`src/rtl/vga_pkg.sv`:
```
// Shared screen-space package for the display path.
// Holds the 640x480@60 Hz timing constants, the derived line/frame totals,
// the signed coordinate type used by the scan generator and the pixel
// generators, and small helpers for timing arithmetic.
package vga_pkg;

  localparam int COORD_W = 11;

  typedef logic signed [COORD_W-1:0] coord_t;

  localparam int VGA_H_VISIBLE = 640;
  localparam int VGA_H_FRONT   = 16;
  localparam int VGA_H_SYNC    = 96;
  localparam int VGA_H_BACK    = 48;
  localparam int VGA_V_VISIBLE = 480;
  localparam int VGA_V_FRONT   = 10;
  localparam int VGA_V_SYNC    = 2;
  localparam int VGA_V_BACK    = 33;

  // Total period of a line or frame from its four timing segments.
  function automatic int scan_total(int visible, int front, int sync, int back);
    return visible + front + sync + back;
  endfunction

  localparam int VGA_H_TOTAL = scan_total(VGA_H_VISIBLE, VGA_H_FRONT, VGA_H_SYNC, VGA_H_BACK);
  localparam int VGA_V_TOTAL = scan_total(VGA_V_VISIBLE, VGA_V_FRONT, VGA_V_SYNC, VGA_V_BACK);

  // True when lo <= c < hi; the coordinate is sign-extended so the compare
  // stays signed and width-matched.
  function automatic logic in_span(coord_t c, int lo, int hi);
    int ci;
    ci = int'(c);
    return (ci >= lo) && (ci < hi);
  endfunction

endpackage

```
`src/rtl/vga_pix_div.sv`:
```
// Pixel-rate clock-enable divider.
// Counts 0..CLK_DIV-1 and raises pix_en for exactly the clock in which the
// count sits at CLK_DIV-1. With CLK_DIV=1 pix_en is high every clock after
// reset.
// Ports:
//   clk    - system clock
//   rst_n  - asynchronous active-low reset
//   pix_en - one-clock pixel-advance strobe
module vga_pix_div #(
  parameter int CLK_DIV = 2
) (
  input  logic clk,
  input  logic rst_n,
  output logic pix_en
);

  localparam int DIV_W = (CLK_DIV > 1) ? $clog2(CLK_DIV) : 1;
  localparam logic [DIV_W-1:0] DIV_LAST = DIV_W'(CLK_DIV - 1);

  logic [DIV_W-1:0] div_p0;
  logic [DIV_W-1:0] div_nxt;
  logic             pix_en_p0;

  always_comb begin
    div_nxt = (div_p0 == DIV_LAST) ? '0 : div_p0 + 1'b1;
  end

  // ---- stage p0: divider count and its registered decode ----
  // pix_en is registered from the next count so it is low during reset yet
  // still lines up with the cycle in which the count equals CLK_DIV-1.
  always_ff @(posedge clk or negedge rst_n) begin
    if (!rst_n) begin
      div_p0    <= '0;
      pix_en_p0 <= 1'b0;
    end else begin
      div_p0    <= div_nxt;
      pix_en_p0 <= (div_nxt == DIV_LAST);
    end
  end

  assign pix_en = pix_en_p0;

endmodule

```
`src/rtl/vga_scan_gen.sv`:
```
// Raster scan generator for the display path.
// Produces signed pixel coordinates x/y, hsync/vsync, the visible-area flag,
// the pixel-rate enable and a frame-start pulse. x, y, hsync, vsync,
// video_on and frame_start are registered together one clock after the
// counters move, so they always describe the same pixel.
// Optional feature macro: VGA_FRAME_CNT_EN -- when defined, frame_cnt counts
// completed frames (wrapping 255 -> 0, advancing with frame_start); when
// undefined, frame_cnt is tied to zero and no counter is built.
// Ports:
//   clk         - system clock
//   rst_n       - asynchronous active-low reset
//   pix_en      - one-clock strobe every CLK_DIV clocks (pixel advance)
//   x, y        - current column / line, signed, always non-negative
//   hsync       - horizontal sync, active level HS_POL
//   vsync       - vertical sync, active level VS_POL
//   video_on    - high inside the visible area
//   frame_start - one-clock pulse when the scan wraps to (0,0)
//   frame_cnt   - completed-frame counter (see macro above)
module vga_scan_gen
  import vga_pkg::*;
#(
  parameter int CLK_DIV   = 2,
  parameter int H_VISIBLE = VGA_H_VISIBLE,
  parameter int H_FRONT   = VGA_H_FRONT,
  parameter int H_SYNC    = VGA_H_SYNC,
  parameter int H_BACK    = VGA_H_BACK,
  parameter int V_VISIBLE = VGA_V_VISIBLE,
  parameter int V_FRONT   = VGA_V_FRONT,
  parameter int V_SYNC    = VGA_V_SYNC,
  parameter int V_BACK    = VGA_V_BACK,
  parameter bit HS_POL    = 1'b0,
  parameter bit VS_POL    = 1'b0
) (
  input  logic                      clk,
  input  logic                      rst_n,
  output logic                      pix_en,
  output logic signed [COORD_W-1:0] x,
  output logic signed [COORD_W-1:0] y,
  output logic                      hsync,
  output logic                      vsync,
  output logic                      video_on,
  output logic                      frame_start,
  output logic [7:0]                frame_cnt
);

  localparam int H_TOTAL  = scan_total(H_VISIBLE, H_FRONT, H_SYNC, H_BACK);
  localparam int V_TOTAL  = scan_total(V_VISIBLE, V_FRONT, V_SYNC, V_BACK);
  localparam int HS_START = H_VISIBLE + H_FRONT;
  localparam int HS_END   = HS_START + H_SYNC;
  localparam int VS_START = V_VISIBLE + V_FRONT;
  localparam int VS_END   = VS_START + V_SYNC;

  vga_pix_div #(
    .CLK_DIV(CLK_DIV)
  ) u_pix_div (
    .clk   (clk),
    .rst_n (rst_n),
    .pix_en(pix_en)
  );

  coord_t h_cnt_p0;
  coord_t v_cnt_p0;
  logic   h_last;
  logic   v_last;

  assign h_last = (int'(h_cnt_p0) == H_TOTAL - 1);
  assign v_last = (int'(v_cnt_p0) == V_TOTAL - 1);

  // ---- stage p0: raster counters, advanced on pix_en ----
  // Line and frame wrap happen in the same pix_en cycle, so (H_TOTAL-1,
  // V_TOTAL-1) is followed directly by (0,0).
  always_ff @(posedge clk or negedge rst_n) begin
    if (!rst_n) begin
      h_cnt_p0 <= '0;
      v_cnt_p0 <= '0;
    end else if (pix_en) begin
      if (h_last) begin
        h_cnt_p0 <= '0;
        v_cnt_p0 <= v_last ? '0 : v_cnt_p0 + coord_t'(1);
      end else begin
        h_cnt_p0 <= h_cnt_p0 + coord_t'(1);
      end
    end
  end

  coord_t x_p1;
  coord_t y_p1;
  logic   hsync_p1;
  logic   vsync_p1;
  logic   video_on_p1;
  logic   frame_start_p1;
  logic   frame_wrap;

  // The counters sit at (0,0) while the registered coordinate still shows the
  // previous pixel only in the first clock after a frame wrap. Right after
  // reset both are already (0,0), which keeps the first frame from pulsing.
  assign frame_wrap = (h_cnt_p0 == '0) && (v_cnt_p0 == '0) &&
                      !((x_p1 == '0) && (y_p1 == '0));

  // ---- stage p1: registered coordinate, sync and flag outputs ----
  always_ff @(posedge clk or negedge rst_n) begin
    if (!rst_n) begin
      x_p1           <= '0;
      y_p1           <= '0;
      hsync_p1       <= ~HS_POL;
      vsync_p1       <= ~VS_POL;
      video_on_p1    <= 1'b0;
      frame_start_p1 <= 1'b0;
    end else begin
      x_p1           <= h_cnt_p0;
      y_p1           <= v_cnt_p0;
      hsync_p1       <= in_span(h_cnt_p0, HS_START, HS_END) ? HS_POL : ~HS_POL;
      vsync_p1       <= in_span(v_cnt_p0, VS_START, VS_END) ? VS_POL : ~VS_POL;
      video_on_p1    <= in_span(h_cnt_p0, 0, H_VISIBLE) && in_span(v_cnt_p0, 0, V_VISIBLE);
      frame_start_p1 <= frame_wrap;
    end
  end

  assign x           = x_p1;
  assign y           = y_p1;
  assign hsync       = hsync_p1;
  assign vsync       = vsync_p1;
  assign video_on    = video_on_p1;
  assign frame_start = frame_start_p1;

`ifdef VGA_FRAME_CNT_EN
  logic [7:0] frame_cnt_p1;

  // Advances in the same clock that frame_start is shown.
  always_ff @(posedge clk or negedge rst_n) begin
    if (!rst_n) begin
      frame_cnt_p1 <= '0;
    end else if (frame_wrap) begin
      frame_cnt_p1 <= frame_cnt_p1 + 8'd1;
    end
  end

  assign frame_cnt = frame_cnt_p1;
`else
  assign frame_cnt = '0;
`endif

endmodule

```
`config.mk`:
```
export PLATFORM = asap7
export DESIGN_NAME = vga_scan_gen
export DESIGN_NICKNAME = d
export VERILOG_FILES = /design/src/rtl/vga_pkg.sv /design/src/rtl/vga_pix_div.sv /design/src/rtl/vga_scan_gen.sv
export SDC_FILE = /design/constraint.sdc
export NUM_CORES = 1
export LEC_CHECK = 0
export BUFFER_PORTS_ARGS = -buffer_cell BUFx2_ASAP7_75t_R
export CORE_ASPECT_RATIO = 1.4
export CORE_MARGIN = 3
export CORE_UTILIZATION = 35
export CORNER = TC
export DETAILED_ROUTE_END_ITERATION = 7
export GPL_TIMING_DRIVEN = 0
export PLACE_DENSITY_LB_ADDON = 0.1
export SLEW_MARGIN = 20
export SYNTH_ARGS = -nofsm -noshare
export SYNTH_HDL_FRONTEND = slang
export SYNTH_HIERARCHICAL = 1
export SYNTH_MINIMUM_KEEP_SIZE = 0
export SYNTH_SLANG_ARGS = --single-unit
```
`constraint.sdc`:
```
# times in ps, capacitances in fF
create_clock -name clk -period 255 [get_ports clk]
set_clock_uncertainty 20 [all_clocks]
set_input_delay 38.25 -clock clk [delete_from_list [all_inputs] [get_ports clk]]
set_output_delay 38.25 -clock clk [all_outputs]
set_load 0.5 [all_outputs]
```
; ---- Word-level counts from Yosys, hierarchy flattened
; Index checks and enable logic that the tools add are counted.
[totals]
input_bits = 2
ram_bits = 0
out_inout_bits = 35
mem_bits_ro = 0
latch_bits = 0
memories = 0
register_bits = 49
[op_classes]
n_lt_le_gt_ge = 8
shift = 0
reduce_logical = 14
n_eq_ne = 2
n_addsub = 3
n_div = 0
n_bitwise = 0
multipliers = 0
n_mux = 5
[ops]
columns = operator, count
row1 = $logic_not 11->1, 4
row2 = $eq 11x11->1 const B, 2
row3 = $ge 11x1->1 const B, 2
row4 = $lt 11x10->1 const B, 2
row5 = $lt 11x11->1 const B, 2
row6 = $mux 11, 2
row7 = $add 11x1->11 const B, 1
row8 = $add 11x2->11 const B, 1
row9 = $ge 11x10->1 const B, 1
row10 = $ge 11x11->1 const B, 1
row11 = $logic_and 1x1->1, 8
row12 = $mux 1, 3
row13 = $reduce_and 2->1, 1
row14 = $add 1x1->1 const B, 1
row15 = $logic_not 1->1, 1

; ---- Logic depth before layout (Yosys ltp)
; Gate-level depths: netlist (run 1).
[depth]
word_depth = 4
depth_mapped = 6
depth_no_buf = 5

; ---- Modules after synthesis
; Netlist (run 1), hierarchy kept.
[by_module_without_submodules]
columns = mod, instances, seq_area_each_um2, cells_each, area_each_um2
row1 = vga_scan_gen, 1, 18.196, 213, 32.688
row2 = vga_pix_div, 1, 0.379, 3, 0.496

; ---- Worst setup path before layout (run 1)
; No wires, ideal clock.
[synth_path]
kind = reg-to-reg
start = reg v_cnt_p0[5]
end = reg v_cnt_p0[10]
arrival_time_ps = 237.5
required_time_ps = 216.1
stages_incl_launch_ff = 5
synth_period_minus_slack_ps = 276.4
n_path_buf = 0
path_slack_ps = -21.4
cell_sequence = DFFASRHQNx1 > OR4x1 > OR5x1 > OR4x1 > XNOR2x2
[synth_between]
elab_chain_cells = 2
[synth_rtl]
columns = element, line
row1 = "start, declared", vga_scan_gen.sv:62  ; coord_t v_cnt_p0;
row2 = "start signal, assigned", vga_scan_gen.sv:79  ; v_cnt_p0 <= v_last ? '0 : v_cnt_p0 + coord_t'(1);
row3 = $add 11x1->11 or $eq 11x11->1 (tied branches), "vga_scan_gen.sv:79, vga_scan_gen.sv:67"
row4 = $mux 11 *, vga_scan_gen.sv:79
; Mark *: on every way between the ends. The rest lies on a longest branch, timed or not.
; A chain may end at the register's enable or synchronous reset.

; ---- Worst setup path in the final report (run 1)
[layout_path]
start = reg h_cnt_p0[3]
end = reg h_cnt_p0[10]
[layout_between]
elab_chain_cells = 2
[layout_rtl]
columns = element, line
row1 = "start, declared", vga_scan_gen.sv:61  ; coord_t h_cnt_p0;
row2 = "start signal, assigned", vga_scan_gen.sv:81  ; h_cnt_p0 <= h_cnt_p0 + coord_t'(1);
row3 = $add 11x2->11 or $eq 11x11->1 (tied branches), "vga_scan_gen.sv:81, vga_scan_gen.sv:66"
row4 = $mux 11 *, vga_scan_gen.sv:77  ; if (h_last) begin
; Marks and branches as above.

==> results of run 1 <==
## critical path, delay by kind of cell, from the launching register on
family | cells | cell delay (ps)
simple gates | 3 | 112
flops | 1 | 70
buf+inv | 1 | 26
xor+xnor | 1 | 32
## power groups by stage
stage	Sequential [mW]	Clock [mW]	Combinational, mW
after floorplan	0.138	0	0.00742
after global placement	0.138	0	0.0120
after detailed placement	0.138	0	0.0120
after CTS	0.133	0.152	0.0120
after global routing	0.133	0.158	0.0138
final	0.133	0.148	0.0123
## routing by layer
layer	vias to the layer above	track usage (%)	part of all wire (%)
M2	1271	6.73	34
M5	0	1.20	3.6
M7	-	0	0
M1	870	-	-
M4	24	1.58	9.0
M3	107	7.88	53
M6	0	0	0
## logic make-up after synthesis
logic type | count (synthesis)
XOR/XNOR | 13
other | 3
flip-flops | 49
buffers and inverters | 67
AO/OA/AOI/OAI | 13
AND/OR/NAND/NOR | 71
## worst paths after layout
check                                           start                          to  slack, ps
max reg2reg                   h_cnt_p0[3]$_DFFE_PN0P_    h_cnt_p0[10]$_DFFE_PN0P_        -22
max                           h_cnt_p0[3]$_DFFE_PN0P_    h_cnt_p0[10]$_DFFE_PN0P_        -22
max in group asynchronous                       rst_n             hsync$_DFF_PN1_        124
min reg2reg                u_pix_div/div_p0$_DFF_PN0_  u_pix_div/div_p0$_DFF_PN0_         33
min in group clk           u_pix_div/div_p0$_DFF_PN0_  u_pix_div/div_p0$_DFF_PN0_         33
min                                             rst_n          video_on$_DFF_PN0_         -4
## area by class of cell
class,count,share of cell area [%]
well taps,82,5.39
inverters,51,5.23
multi-input cells,97,25.7
tie cells,57,5.63
flip-flops and latches,49,41.9
plain buffers,16,3.45
repair buffers,55,10.3
clock buffers,8,2.40
## timing repair
item,4_1_cts,5_1_grt
pin swaps,11,8
endpoints found under the hold margin,0,0
setup buffers,19,8
resized for setup,9,3
setup endpoints to repair,17,17
## state kept, by name, indices dropped and copies added (netlist names)
signal and count:
hsync 1, y 11, u_pix_div/div_p0 1, vsync 1
video_on 1, v_cnt_p0 11, x 11, frame_start 1
h_cnt_p0 11
## cell usage in the layout (no fill, tap or decap), drive strengths merged, types with 8 or more instances in the layout
| cell type | count |
|---|---|
| TIELO | 8 |
| BUF | 79 |
| TIEHI | 49 |
| NOR2 | 8 |
| AND3 | 9 |
| INV | 51 |
| DFFASRHQN | 49 |
| OR4 | 12 |
| OR5 | 9 |
| XNOR2 | 13 |
| AND4 | 10 |
## per-stage QoR
step	util (%)	cells	worst slack, ps
final	49.1	415	-21.8
after global routing	49.1	415	-28.4
after CTS	48.1	407	-23.3
after detailed placement	44.5	380	-40.9
after global placement	44.5	380	-38.1
after floorplan	-	270	-19.7
==> run metrics, run 1 <==
Top Ports=37; Finished Cell Area=44.3 um^2; Yosys warning count=33; status=finished, violations left; ys async rst share=between 90% and 100%; Die W=14.2 um; Fmax=3.61 GHz; XOR/XNOR Fraction of Synth Area=under 10%; IO buf count=28; syn_area_per_cell=approximately 0.15 um^2; post-route minimum period=277 ps; #FFs+latches synth=just under 50; Pins Over Slew Limit=0; nature of the critical path endpoint=flip-flop; # rows=41; worst hold path type=in2async; critical path cell sequence=BUFx3, OR3x1, OR4x1, OR5x1, XNOR2x2; WL M3=396 um; global-route usage over all layers=3.60%; M4 routed WL=67 um; DR pass1 iterations=4; CP startpoint kind=flip-flop; synth top area cells=DFFASRHQNx1 56%, INVx1 6.5%, XNOR2x2 5.3%; Compound-Gate Fraction of Synth Area=between 4 and 5%; register area=18.6 um^2; share of layout cells above drive strength 1=a little over a third; Crit-path slowest cell=DFFASRHQNx1; Setup CP Type=reg2reg; Worst IR Drop VDD=3150 uV; die area=249 um^2; failing checks=negative hold slack, negative setup slack; Clock Root Buffer=BUFx4; Cells after Synth=~220; antenna viol nets, final=0; P_sw=roughly 0.08 mW; share of the synthesized area in the top cell type=56.0%; Rel. slew slack=31.7%; data required time of the critical path=276 ps; Sw Ratio=27.4%; DP HPWL=562 um; # clock sinks=49; area leader, netlist=DFFASRHQNx1; htree depth=2; power share of the clock group=50.4%; placed inst area=40.1 um^2; Fillers=around 490; M2 WL=255 um; Multi-input gate area=11.4 um^2; vias in the first global route=2,076; Placer Congestion=0.536; grt total ovfl=0; main combinational cell family by area after synthesis=simple AND/OR/NAND/NOR gates; Clock Latency Late Sink=58 ps; CTS tree=built; Die Y=17.5 um; Via Count=2,272; clock buffer count from CTS=5; starting density of the core=between 30% and 40%; clock-pin slew on the worst setup and hold paths=26 ps; CTS Hold Bufs=0; Max-cap violations=0; period utilization=109%; Synth Flop Type=DFFASRHQNx1; Final nets=334; drt first-iter violations=77; adder-cell share of the synthesized area=0%; CP max FO=3; final setup TNS=-200 ps; WP data arrival=between 200 and 300 ps; routed len/inst=around 1.8 um; ANT cells=0; Int Pwr=0.213 mW; combinational cell fraction of total power=4.2%; Leakage=38.3 nW; RSZ-0062 raised after global routing=yes; P&R area growth vs syn=33.6%; first-pass GRT wire length=1130 um; setup slack after layout=-21.8 ps; Total Routed Length=747 um; Pwr Total=0.294 mW; reg2reg path depth=5; Hold Slack=-4.43 ps; power per cell area=6620 nW/um^2; Sequential Power Share=45.4%; core area=roughly 90 um^2; Netlist cell types=29; Simple-Gate Fraction of Synth Area=between 20% and 30%; Mapped Area=33.2 um^2; Slew @ Worst Pin=approximately 220 ps; peak per-stage delay on the critical path=70 ps; pin count of the biggest net entering global routing=50; DRC viols=0; Final Hold Vio Count=4; Final setup viols=13; post-synthesis sequential area ratio=around 56%; clk buf depth=2; Synth top cells by count=49 x DFFASRHQNx1, 49 x INVx1, 11 x BUFx2, 11 x OR4x1, 11 x XNOR2x2; post-DR vias/cell=5.47
No activity file was read; power rests on OpenSTA's default activity.
==> run 2: changes to the inputs <==
Settings changed: CTS_BUF_LIST set to BUFx4_ASAP7_75t_R BUFx8_ASAP7_75t_R, CTS_CLUSTER_DIAMETER set to 20.
==> run 2 against run 1 <==
  * The flow still finishes with violations (negative hold slack, negative setup slack)
  * Flip-flop and latch count did not move
  * Non-clock buffer count increased by 2
  * Total power shrank 5.3%
  * Via count is 1.7% higher
  * Combinational power hardly changed
  * Critical path depth did not move
  * Die area did not move
  * Sequential power about the same
  * Global-route usage about the same
  * Count of clock-buffer cells in the layout is 1 lower
  * Register-to-register slack barely moved
  * Highest routed layer unchanged
==> run metrics, run 2 (synthesis gave the netlist of run 1 again) <==
Rel. slew slack=31.6%; Pins Over Slew Limit=0; M4 routed WL=a little under 70 um; Slew @ Worst Pin=219 ps; Placer Congestion=0.536; Die Y=approximately 18 um; most frequent cells in the layout=49 x DFFASRHQNx1, 49 x TIEHIx1, 46 x INVx1; Fmax=approximately 3.6 GHz; Clock Latency Late Sink=58 ps; flop2flop setup slack=-22 ps; Hold Slack=-4.13 ps; share of layout cells above drive strength 1=36.4%; CTS tree=built; Leakage=38.4 nW; status=finished, violations left; Setup CP Type=reg2reg; Final setup viols=13; Via Count=2,310; post-route minimum period=277 ps; first-pass GRT wire length=approximately 1100 um; placed inst area=40.1 um^2; antenna viol nets, final=0; Total Routed Length=752 um; htree depth=2; Clock Root Buffer=BUFx4; starting density of the core=36.8%; Final Hold Vio Count=4; P&R area growth vs syn=33.7%; data required time of the critical path=276 ps; clk buf depth=2; post-DR vias/cell=between 5 and 6; power per cell area=about 6300 nW/um^2; core area=90.3 um^2; ANT cells=0; setup slack after layout=-21.8 ps; clock-pin slew on the worst setup and hold paths=27 ps; drt first-iter violations=61; M2 WL=257 um; nature of the critical path endpoint=flip-flop; vias in the first global route=2,085; IO buf count=28; CTS Hold Bufs=0; WP data arrival=298 ps; Worst IR Drop VDD=2460 uV; CP max FO=3; DRC viols=0; pre-CTS WS=-40.9 ps; pin count of the biggest net entering global routing=50; Top Ports=37; clock buffer count from CTS=5; DR pass1 iterations=4; Die W=14.2 um; Finished Cell Area=44.4 um^2; period utilization=109%; Final nets=336; die area=~250 um^2; CP startpoint kind=flip-flop; # clock sinks=between 40 and 50; Max-cap violations=0; RSZ-0062 raised after global routing=yes; DP HPWL=562 um; routed len/inst=1.80 um; worst hold path type=in2async; WL M3=a little under 400 um; failing checks=negative hold slack, negative setup slack; grt total ovfl=0; # rows=41; global-route usage over all layers=3.62%
[run 2: changes by cell type in the layout (fill, tap and decap cells not counted), sizes merged]
cell  delta
INV      +1
BUF      +1
[run 2: where the power goes]
group          switching, mW  internal, mW  total (mW)
Combinational         0.0104       0.00182      0.0123
Clock                 0.0697        0.0628       0.133
Sequential                 0         0.133       0.133
Total                 0.0802         0.198       0.278
[run 2: layer usage]
| layer | share of wire (%) | vias up | track usage, % |
|---|---|---|---|
| M1 | - | 874 | - |
| M3 | 53 | 117 | 7.95 |
| M2 | 34 | 1291 | 6.76 |
| M5 | 3.6 | 0 | 1.20 |
| M7 | 0 | - | 0 |
| M6 | 0 | 0 | 0 |
| M4 | 9.2 | 28 | 1.58 |
[run 2: cell type report]
class,count,area (um^2)
clock buffers,7,0.860
repair buffers,57,4.75
well taps,82,2.39
inverters,51,2.32
fillers,497,45.9
flip-flops and latches,49,18.6
plain buffers,16,1.53
clock inverters,1,0.0583
tie cells,57,2.49
multi-input cells,97,11.4
[run 2: worst paths after layout]
path	startpoint	endpoint	depth (start not counted)
hold reg to reg	u_pix_div/div_p0$_DFF_PN0_	u_pix_div/div_p0$_DFF_PN0_	0
min in group clk	u_pix_div/div_p0$_DFF_PN0_	u_pix_div/div_p0$_DFF_PN0_	0
setup / recovery	h_cnt_p0[3]$_DFFE_PN0P_	h_cnt_p0[10]$_DFFE_PN0P_	5
setup reg to reg	h_cnt_p0[3]$_DFFE_PN0P_	h_cnt_p0[10]$_DFFE_PN0P_	5
hold / removal	rst_n	video_on$_DFF_PN0_	1
max in group asynchronous	rst_n	hsync$_DFF_PN1_	1
[run 2: repair_timing]
item,in CTS,in global routing
setup buffers,20,9
setup endpoints to repair,17,17
gates resized for setup,9,3
pin swaps,11,9
[run 2: worst max-delay path, stage by stage, from the launching register on]
cell	delay, ps
DFFASRHQNx1	70
BUFx3	26
OR3x1	26
OR4x1	41
OR5x1	45
XNOR2x2	32
[run 2: stage by stage]
step	instances	setup TNS (ps)	power [mW]	util (%)
2_1_floorplan	270	-119	0.145	-
3_3_place_gp	380	-329	0.150	44.5
3_5_place_dp	380	-341	0.150	44.5
4_1_cts	408	-227	0.281	48.1
5_1_grt	417	-271	0.290	49.1
6_report	417	-200	0.278	49.1
